## src/rtl/sel_n_1_rr_if.sv

```systemverilog
// Handshake bundle for the N-to-1 selector: per-channel data/valid/ack upstream,
// a single registered word with valid/ready downstream.
interface sel_n_1_rr_if #(
  parameter int unsigned N  = 4,
  parameter int unsigned W  = 8,
  parameter int unsigned SW = 2
);
  logic [N*W-1:0] din;
  logic [N-1:0]   vld;
  logic [N-1:0]   ack;
  logic           mode;
  logic [SW-1:0]  sel;
  logic [W-1:0]   out;
  logic [SW-1:0]  out_ch;
  logic           out_vld;
  logic           out_rdy;

  modport slave (
    input  din, vld, mode, sel, out_rdy,
    output ack, out, out_ch, out_vld
  );

  modport master (
    output din, vld, mode, sel, out_rdy,
    input  ack, out, out_ch, out_vld
  );
endinterface

```

## src/rtl/sel_n_1_rr.sv

```systemverilog
// N-to-1 channel selector with fixed (SEL) or round-robin pick into a single
// registered output word; pops the chosen channel with a one-hot ACK.
module sel_n_1_rr #(
  parameter int unsigned N  = 4,
  parameter int unsigned W  = 8,
  parameter int unsigned SW = 2
) (
  input logic           clk,
  input logic           rst_n,
  sel_n_1_rr_if.slave   bus
);

  logic [W-1:0]  out_q, out_d;
  logic [SW-1:0] out_ch_q, out_ch_d;
  logic          out_vld_q, out_vld_d;
  logic [SW-1:0] ptr_q, ptr_d;

  logic          ld;
  logic          cand_vld;
  logic [SW-1:0] cand_idx;
  logic          gnt;
  logic [W-1:0]  cand_data;
  logic [SW:0]   rr_idx;

  // Register can accept a word when empty or being drained this cycle.
  assign ld = !out_vld_q || bus.out_rdy;

  always_comb begin
    cand_vld = 1'b0;
    cand_idx = '0;
    rr_idx   = '0;
    if (!bus.mode) begin
      if (({1'b0, bus.sel} < (SW+1)'(N)) && bus.vld[bus.sel]) begin
        cand_vld = 1'b1;
        cand_idx = bus.sel;
      end
    end else begin
      // Descending offsets: the last hit written is the nearest one at or after ptr.
      for (int i = int'(N) - 1; i >= 0; i--) begin
        rr_idx = {1'b0, ptr_q} + (SW+1)'(i);
        if (rr_idx >= (SW+1)'(N)) begin
          rr_idx = rr_idx - (SW+1)'(N);
        end
        if (bus.vld[rr_idx[SW-1:0]]) begin
          cand_vld = 1'b1;
          cand_idx = rr_idx[SW-1:0];
        end
      end
    end
  end

  // No grant can slip through while reset is held.
  assign gnt = ld && cand_vld && rst_n;

  always_comb begin
    bus.ack   = '0;
    cand_data = '0;
    for (int k = 0; k < int'(N); k++) begin
      if (cand_idx == SW'(k)) begin
        bus.ack[k] = gnt;
        cand_data  = bus.din[k*W +: W];
      end
    end
  end

  always_comb begin
    out_d     = out_q;
    out_ch_d  = out_ch_q;
    out_vld_d = out_vld_q;
    ptr_d     = ptr_q;
    if (gnt) begin
      out_d     = cand_data;
      out_ch_d  = cand_idx;
      out_vld_d = 1'b1;
      if (bus.mode) begin
        ptr_d = (cand_idx == SW'(N - 1)) ? '0 : cand_idx + 1'b1;
      end
    end else if (ld) begin
      out_vld_d = 1'b0;
    end
  end

  always_ff @(posedge clk or negedge rst_n) begin
    if (!rst_n) begin
      out_q     <= '0;
      out_ch_q  <= '0;
      out_vld_q <= 1'b0;
      ptr_q     <= '0;
    end else begin
      out_q     <= out_d;
      out_ch_q  <= out_ch_d;
      out_vld_q <= out_vld_d;
      ptr_q     <= ptr_d;
    end
  end

  assign bus.out     = out_q;
  assign bus.out_ch  = out_ch_q;
  assign bus.out_vld = out_vld_q;

endmodule

```

## src/flat_wrapper.sv

```systemverilog
// flat-port wrapper written by rule: the top's interface ports become plain ports
module sel_n_1_rr_flat 
#(
  parameter int unsigned N  = 4,
  parameter int unsigned W  = 8,
  parameter int unsigned SW = 2
)
  (clk, rst_n, bus_din, bus_vld, bus_mode, bus_sel, bus_out_rdy, bus_ack, bus_out, bus_out_ch, bus_out_vld);
  sel_n_1_rr_if #(.N(N), .W(W), .SW(SW)) bus_i ();
  input logic clk;
  input logic rst_n;
  input wire logic [$bits(bus_i.din)-1:0] bus_din;
  input wire logic [$bits(bus_i.vld)-1:0] bus_vld;
  input wire logic [$bits(bus_i.mode)-1:0] bus_mode;
  input wire logic [$bits(bus_i.sel)-1:0] bus_sel;
  input wire logic [$bits(bus_i.out_rdy)-1:0] bus_out_rdy;
  output wire logic [$bits(bus_i.ack)-1:0] bus_ack;
  output wire logic [$bits(bus_i.out)-1:0] bus_out;
  output wire logic [$bits(bus_i.out_ch)-1:0] bus_out_ch;
  output wire logic [$bits(bus_i.out_vld)-1:0] bus_out_vld;
  assign bus_i.din = bus_din;
  assign bus_i.vld = bus_vld;
  assign bus_i.mode = bus_mode;
  assign bus_i.sel = bus_sel;
  assign bus_i.out_rdy = bus_out_rdy;
  assign bus_ack = bus_i.ack;
  assign bus_out = bus_i.out;
  assign bus_out_ch = bus_i.out_ch;
  assign bus_out_vld = bus_i.out_vld;
  sel_n_1_rr #(.N(N), .W(W), .SW(SW)) u_core (.clk(clk), .rst_n(rst_n), .bus(bus_i));
endmodule
```

## config.mk

```make
export PLATFORM = ihp-sg13g2
export DESIGN_NAME = sel_n_1_rr_flat
export DESIGN_NICKNAME = d
export VERILOG_FILES = /design/src/rtl/sel_n_1_rr_if.sv /design/src/rtl/sel_n_1_rr.sv /design/src/flat_wrapper.sv
export SDC_FILE = /design/constraint.sdc
export NUM_CORES = 1
export LEC_CHECK = 0
export ABC_AREA = 1
export BUFFER_PORTS_ARGS = -buffer_cell sg13g2_buf_4
export CAP_MARGIN = 10
export CORE_UTILIZATION = 35
export CTS_BUF_LIST = sg13g2_buf_4 sg13g2_buf_8
export DETAILED_ROUTE_END_ITERATION = 16
export SLEW_MARGIN = 15
export SYNTH_ARGS = -nofsm -noshare
export SYNTH_HDL_FRONTEND = slang
export SYNTH_SLANG_ARGS = --single-unit
```

## constraint.sdc

```tcl
create_clock -name clk -period 1.4 [get_ports clk]
set_input_delay 0.21 -clock clk [delete_from_list [all_inputs] [get_ports clk]]
set_output_delay 0.21 -clock clk [all_outputs]
set_load 0.1 [all_outputs]
```

==> results of run 1 <==
-- report_power, final --
part | internal (uW) | total [uW] | switching [uW]
Clock | 81.3 | 164 | 83.0
Combinational | 844 | 2030 | 1180
Sequential | 724 | 816 | 92.2
Total | 1650 | 3010 | 1360
-- layer usage --
layer   GRT usage [%]  vias to the layer above  wire [um]
Metal5              0                        -          0
Metal4          0.188                        0        108
Metal3           10.2                       27       2720
Metal2           14.7                      652       3270
Metal1              -                      779          -
-- worst paths after layout --
kind / startpoint / to / slack [ns] / cells after the start
worst max-delay path: u_core.ptr_q[0] / bus_ack[2] / -0.20 / 11
worst min-delay path: rst_n / u_core.bus.out[4] / 0.26 / 1
worst max register to register: u_core.ptr_q[0] / u_core.bus.out[2] / -0.18 / 15
worst min register to register: u_core.bus.out_ch[1] / u_core.bus.out_ch[1] / 0.32 / 2
max in group asynchronous: rst_n / u_core.bus.out[6] / 0.86 / 2
min in group clk: bus_out_rdy / u_core.bus.out_vld / 0.27 / 3
-- final cells by class --
type	count	area share [%]
inverters	11	2.20
multi-input cells	138	39.1
repair buffers	107	39.3
flip-flops and latches	13	18.0
clock buffers	3	1.23
clock inverters	1	0.154
-- registers in the layout, indices dropped and copies added, names as in the netlist --
name	count
u_core.bus.out_vld	1
u_core.bus.out	8
u_core.bus.out_ch	2
u_core.ptr_q	2
-- layout by cell type, fill, tap and decap left out --
master / n
nand2b_2: 1
xnor2_1: 1
inv_1: 10
nor3_2: 3
buf_8: 13
nand2_1: 6
buf_4: 55
mux2_1: 2
nor2_2: 12
nor2b_1: 16
a21o_1: 1
nand3_1: 25
nand4_1: 11
nand2b_1: 10
nand2_2: 19
a21oi_1: 2
buf_1: 28
dfrbpq_2: 1
nor2b_2: 4
o21ai_1: 7
dfrbpq_1: 12
inv_4: 1
a21oi_2: 3
or2_1: 1
buf_2: 14
nor2_1: 13
inv_8: 1
xor2_1: 1
-- through the flow --
| stage | hold WS (ns) | total power, uW |
|---|---|---|
| after floorplan | 0.307 | 2110 |
| after global placement | 0.293 | 2530 |
| after detailed placement | 0.300 | 2530 |
| after CTS | 0.254 | 2860 |
| after global routing | 0.256 | 3180 |
| final | 0.259 | 3010 |
-- cells by family (layout without fill, tap and decap cells) --
| family | count (synthesis) | count (layout) | share of synthesized area (%) |
|---|---|---|---|
| AO/OA/AOI/OAI | 13 | 13 | 6.13 |
| XOR/XNOR | 2 | 2 | 1.34 |
| buffers and inverters | 18 | 122 | 9.57 |
| flip-flops | 13 | 13 | 29.5 |
| multiplexers | 2 | 2 | 1.68 |
| AND/OR/NAND/NOR | 121 | 121 | 51.8 |
-- what timing repair did --
item | 4_1_cts | 5_1_grt
gates resized for setup | 15 | 31
setup buffers | 17 | 30
pin swaps | 10 | 21
endpoints found under the setup margin | 5 | 15
cloned | 0 | 0
hold endpoints to repair | 0 | 0
==> reports/summary.txt, run 1 <==
WL final - 6.11 mm
Finished Layout Cells - 273
ANT cells - 0
Tapcells - 0
Max-cap violation count - 0
Synth cell count leaders - 25 x nand3_1, 20 x nor2_1, 18 x nor2b_1
Number of synthesized register bits - 13
Post-synthesis net count - 211
Delay-heaviest family, CP - simple AND/OR/NAND/NOR gates
Worst path cell trace - nor2_2 > or2_1 > nand2b_1 > buf_1 > o21ai_1 > nand2_1 > nand2_2 > a21oi_2 > nand2_2 > nor2_2 > buf_8
CTS clock-pin slew for the worst setup and hold paths - 0.05 ns
Post-DP HPWL - 4.78 mm
Measured slew at the worst slew-check pin - 0.212 ns
Count leader, synth - nand3_1
Initial antenna violation count - 0
Final Critical Period - 1.60 ns
CTS tree - done
Pins over their slew limit - 0
Synth Flop Type - dfrbpq_1
Starting density of the core - 36.5%
Num CTS Buffers - 3
Crit share post-route - 115%
DRC viols - 0
Place WS - -0.0709 ns
Clk sinks - 13
Max incr delay on CP - 0.29 ns
WP buf/inv - 2
PwrDens - 849 nW/um^2
Antenna viol nets, final - 0
Slowest cell on the critical path - dfrbpq_2
Static Leakage - 0.179 uW
Placed inst area - 3090 sq um
Vias per cell - 5.34
Synth Instances - 169
Fraction of layout cells with a size suffix above 1 - 46.5%
DIE AREA - 12,900 sq um
Placer Congestion - 0.508
Outcome - finished with violations
Final Hold Viols - 0
Ys Warns - 1
Worst setup path category - flip-flop to output pin
Achievable frequency - 624 MHz
IO Pins - 57
Final instance area - 3540 sq um
GRT Util Overall - 6.16%
Number of global-route vias before repair - 1,462
# nets final - 316
FF+latch area - 639 sq um
Core Region - 5910 sq um
Max VDD drop - 7.16 mV
Vias - 1,458
Failing checks - negative setup slack
RSZ-0062 raised after global routing - yes
Largest area contributor in the netlist - dfrbpq_1
Setup TNS Final - -2.39 ns
CTS Root Buffer Type - buf_4
Fillers - 341
Dpl cells - 244
Final WS setup - -0.203 ns
Crit path launch type - flip-flop
Critical Path AT - 1.39 ns
GRT overflow - 0
Die Y - 114 um
Synth unique cells - 27
Initial DRC count - 80
Clock skew - 0.00123 ns
Wirelength per Cell - 22.4 um
Top cell type's share of synthesized area - 29.5%
Synthesis-to-finish area growth - 63.9%
Clock buffer depth - 2
Post-Route Utilization - 59.9%
Largest net degree at the start of global routing - 9
Hold_buf cts - 0
Area contributors post-synth - dfrbpq_1 29%, nand3_1 10%, nor2b_1 7.6%
Number of I/O port buffers - 56
First-pass DRT Iterations - 4
Final setup vio count - 16
Syn avg cell area - 12.8 sq um
CP endpoint kind - output pin
First-pass GRT wire length - 8.89 mm
Hold WC Path Type - primary input to async pin
Row cnt - 20
Area of the multi-input gates - 1380 sq um
Die width - 114 um
Synth Cell Area - 2160 sq um
Seq/Total Area, Yosys - 29.5%
Skew-Pair Late Insertion Delay - 0.17 ns
Worst EP required - 1.19 ns
Max-fanout violation count - 0
H-Tree Depth - 1
CP max FO - 8
Worst rel slew slack - 91.6%
Power figures use the tool's default switching activity.
==> run 2: changes to the inputs <==
REMOVE_ABC_BUFFERS = 1   (was default)
SKIP_CTS_REPAIR_TIMING = 1   (was default)
==> run 2 against run 1 <==
Against the previous run:
- the run still ends with negative setup slack unresolved
- highest routed layer unchanged
- routed wire length shrank 3.7%
- non-clock buffer count fell by 3
- worst setup slack improved by 0.0062 ns
- clock skew increased by 0.0058 ns
==> reports/summary.txt, run 2 (synthesized netlist as in run 1, its figures left out) <==
Outcome - finished with violations
Failing checks - negative setup slack
Skew-Pair Late Insertion Delay - 0.18 ns
Clock buffer depth - 2
Crit share post-route - 114%
First-pass DRT Iterations - 4
DRC viols - 0
Initial DRC count - 68
Area of the multi-input gates - 1370 sq um
Starting density of the core - 36.5%
Commonest non-fill, non-tap cell in the layout - buf_4
Core Region - 5910 sq um
Placed inst area - 3130 sq um
Critical Path AT - 1.39 ns
GRT Util Overall - 6.37%
First-pass GRT wire length - 9.13 mm
Final Critical Period - 1.60 ns
Vias - 1,392
Metal4 wire length - 64 um
Die width - 114 um
Clock skew - 0.00702 ns
Num CTS Buffers - 3
Final instance area - 3430 sq um
Worst EP required - 1.19 ns
RSZ-0062 raised after global routing - yes
Routed Metal2 length - 3.43 mm
DIE AREA - 12,900 sq um
Worst reg2reg startpoint - u_core.ptr_q[0]
CTS Root Buffer Type - buf_4
Crit path launch type - flip-flop
Number of I/O port buffers - 56
Flop-to-flop setup slack - -0.09 ns
Antenna viol nets, final - 0
Largest net degree at the start of global routing - 9
Max VDD drop - 9.68 mV
# nets final - 313
Measured slew at the worst slew-check pin - 0.221 ns
Post-DP HPWL - 4.88 mm
Hold WC Path Type - primary input to async pin
Placer Congestion - 0.521
WL final - 5.88 mm
Number of global-route vias before repair - 1,491
Final setup vio count - 12
GRT overflow - 0
Final Hold Viols - 0
Fraction of layout cells with a size suffix above 1 - 42.2%
Max-fanout violation count - 0
Worst setup path category - flip-flop to output pin
FF+latch area - 639 sq um
Achievable frequency - 626 MHz
PwrDens - 857 nW/um^2
Static Leakage - 0.180 uW
Tapcells - 0
IO Pins - 57
Routed length on Metal3 - 2.38 mm
Place WS - -0.0448 ns
Pins over their slew limit - 0
Number of flip-flops in the largest register - 8
Initial antenna violation count - 0
Row cnt - 20
Wirelength per Cell - 21.8 um
ANT cells - 0
Max-cap violation count - 0
Die Y - 114 um
Final WS setup - -0.197 ns
CP max FO - 8
H-Tree Depth - 1
Setup TNS Final - -1.18 ns
CP endpoint kind - output pin
Most frequent cells in the layout - 55 x buf_4, 34 x buf_1, 25 x nand3_1
Critical path origin - u_core.ptr_q[0]
CTS tree - done
Worst rel slew slack - 91.2%
Vias per cell - 5.16
Clk sinks - 13
CTS clock-pin slew for the worst setup and hold paths - 0.05 ns
Fillers - 356
Synthesis-to-finish area growth - 58.9%
[run 2: cell types whose count changed in the layout (fill, tap and decap cells not counted), sizes merged]
cell	delta
buf	-3
[run 2: worst max-delay path, cell delays in order (launching register included)]
cell	delay, ns
dfrbpq_2	0.20
buf_8	0.09
inv_8	0.03
nor2_2	0.03
or2_1	0.11
buf_1	0.07
o21ai_1	0.10
nand2_2	0.08
a21oi_2	0.11
nand3_1	0.15
nor2_2	0.11
buf_8	0.12
[run 2: power by group]
group | internal [uW] | switching, uW
Combinational | 798 | 1190
Clock | 81.4 | 86.4
Sequential | 723 | 65.0
[run 2: stage by stage]
step | hold WS (ns) | cells | power [uW] | util [%]
finish | 0.246 | 270 | 2940 | 58.0
global route | 0.232 | 270 | 3120 | 58.0
CTS | 0.236 | 257 | 2740 | 53.7
detailed placement | 0.296 | 253 | 2560 | 52.9
global placement | 0.294 | 253 | 2560 | 52.9
floorplan | 0.307 | 162 | 1980 | -
[run 2: final timing paths]
check,to,cells after the start
min in group clk,u_core.bus.out_vld,3
hold reg to reg,u_core.bus.out_ch[1],2
hold / removal,u_core.bus.out[5],1
setup reg to reg,u_core.bus.out[2],16
setup / recovery,bus_ack[0],11
max in group asynchronous,u_core.bus.out[0],2
[run 2: area by class of cell]
class,count,area share (%)
Clock inverter,1,0.159
Timing Repair Buffer,104,37.7
Sequential cell,13,18.6
Clock buffer,3,1.27
Inverter,11,2.27
Multi-Input combinational cell,138,40.0
[run 2: per-layer routing]
metal,vias to the layer above,GRT usage [%],part of all wire [%]
Metal3,16,9.73,41
Metal5,-,0,0
Metal1,775,-,-
Metal2,601,16.5,58
Metal4,0,0,1.1
==> run 3: changes to the inputs <==
HOLD_SLACK_MARGIN = 0.03   (was default)
clock period = 1.8 ns   (was 1.4 ns; I/O delays follow)
==> run 3 against run 2 <==
Against the previous run:
- the flow now finishes without violations
- die area unchanged
- largest power group unchanged
- sequential power fell by 22%
- sequential share of layout area increased by 1.8 points
- combinational power shrank 32%
- largest cell class unchanged
==> reports/summary.txt, run 3 (synthesized netlist as in run 1, its figures left out) <==
Outcome - finished, final reports clean
Clock skew - 0.00788 ns
Worst EP required - 1.53 ns
Synthesis-to-finish area growth - 44.1%
Max incr delay on CP - 0.21 ns
Crit path launch type - flip-flop
Crit share post-route - 92.0%
CTS tree - done
DRC viols - 0
Initial antenna violation count - 0
Vias - 1,337
Seq pwr share - 29.3%
Measured slew at the worst slew-check pin - 0.223 ns
Metal3 Use GR - 9.02%
Most frequent cells in the layout - 56 x buf_4, 25 x nand3_1, 18 x nor2b_1, 18 x buf_1, 17 x nor2_1
Delay-heaviest family, CP - simple AND/OR/NAND/NOR gates
Initial DRC count - 49
Row cnt - 20
Skew-Pair Late Insertion Delay - 0.18 ns
Post-DP HPWL - 4.56 mm
GRT overflow - 0
H-Tree Depth - 1
WL final - 5.46 mm
Max VDD drop - 5.37 mV
Slowest cell on the critical path - dfrbpq_1
Max-cap violation count - 0
Final WS setup - 0.143 ns
Max-fanout violation count - 0
Clk pwr share - 6.0%
CP endpoint kind - output pin
Critical Path AT - 1.39 ns
CTS Root Buffer Type - buf_4
Worst rel slew slack - 91.1%
Number of I/O port buffers - 56
Place WS - 0.196 ns
Num CTS Buffers - 3
Commonest non-fill, non-tap cell in the layout - buf_4
Tapcells - 0
Die width - 114 um
Final Hold Viols - 0
WP buf/inv - 4
Wirelength per Cell - 22.4 um
Clock buffer depth - 2
Number of global-route vias before repair - 1,321
Vias per cell - 5.48
CP max FO - 8
Fraction of layout cells with a size suffix above 1 - 37.7%
CTS clock-pin slew for the worst setup and hold paths - 0.05 ns
Grt peak-use layer - Metal2
Placer Congestion - 0.511
IO Pins - 57
Number of flip-flops in the largest register - 8
DIE AREA - 12,900 sq um
Metal2 usage - 14.4%
Hold Slack - 0.300 ns
Final setup vio count - 0
Sw Share - 46.8%
P_int - 1110 uW
Hold WC Path Type - primary input to async pin
Worst path cell trace - buf_8 > inv_8 > nor2_2 > or2_1 > nand2b_1 > nand3_1 > nand2_1 > nand2_2 > nand2_2 > buf_1 > nor2_2 > buf_8
Worst setup path category - flip-flop to output pin
ANT cells - 0
Post-Route Utilization - 52.6%
Largest net degree at the start of global routing - 9
GRT Util Overall - 5.71%
Final Critical Period - 1.66 ns
Pins over their slew limit - 0
Static Leakage - 0.191 uW
GR Layer Usage Metal4 - 0%
Die Y - 114 um
First-pass DRT Iterations - 4
Combinational cell fraction of total power - 64.7%
# nets final - 287
Area of the multi-input gates - 1330 sq um
Fillers - 387
Achievable frequency - 604 MHz
PwrDens - 672 nW/um^2
Core Region - 5910 sq um
NetSw - 978 uW
First-pass GRT wire length - 8.23 mm
Clk sinks - 13
Starting density of the core - 36.5%
FF+latch area - 637 sq um
Antenna viol nets, final - 0
==> run 3: cell types whose count changed in the layout (fill, tap and decap cells not counted), moves of 2 or more <==
cell,change
buf_1,-16
buf_2,-6
buf_8,-5
nand2_1,+7
nand2_2,-7
nor2_1,+2
nor2_2,-2
==> run 3: path summary, 6_finish.rpt <==
path | startpoint | end | slack [ns] | cells after the start
min in group clk | u_core.bus.out_ch[1] | u_core.bus.out_ch[1] | 0.31 | 2
max reg2reg | u_core.ptr_q[0] | u_core.bus.out[3] | 0.22 | 16
min | rst_n | u_core.bus.out[5] | 0.30 | 1
max in group asynchronous | rst_n | u_core.bus.out[0] | 1.20 | 2
min reg2reg | u_core.bus.out_ch[1] | u_core.bus.out_ch[1] | 0.31 | 2
max | u_core.ptr_q[0] | bus_ack[2] | 0.14 | 12
==> run 3: cell type report <==
class	count	share of cell area, %
clock buffers	3	1.40
flip-flops and latches	13	20.5
inverters	11	2.51
repair buffers	78	32.8
multi-input cells	138	42.7
clock inverters	1	0.175
==> run 3: per-layer routing <==
metal	vias up	wire length [um]
Metal5	-	5
Metal4	2	59
Metal3	30	2230
Metal2	583	3170
Metal1	722	-
==> run 3: power groups by stage <==
stage | clock (uW) | sequential, uW | combinational [uW]
after floorplan | 0 | 997 | 541
after global placement | 0 | 617 | 1290
after detailed placement | 0 | 616 | 1290
after CTS | 131 | 613 | 1290
after global routing | 144 | 626 | 1460
final | 126 | 612 | 1350
==> run 3: worst reg2reg max path, stage delays in order (launching register included) <==
cell,delay (ns)
dfrbpq_1,0.21
buf_8,0.10
inv_8,0.03
nor2_2,0.06
or2_1,0.09
nand2b_1,0.10
nand3_1,0.07
nand2_1,0.07
nand2_2,0.06
nand2_2,0.10
buf_1,0.09
buf_2,0.09
buf_2,0.12
nand3_1,0.05
nand3_1,0.09
nor2b_1,0.09
nor2b_2,0.04
==> run 3: through the flow <==
step	cell area [sq um]	power, uW	instances	TNS, ns
after floorplan	2030	1540	162	-0.907
after global placement	2950	1900	232	0
after detailed placement	2950	1900	232	0
after CTS	3000	2040	236	-0.0106
after global routing	3110	2220	244	-0.0247
final	3110	2090	244	0
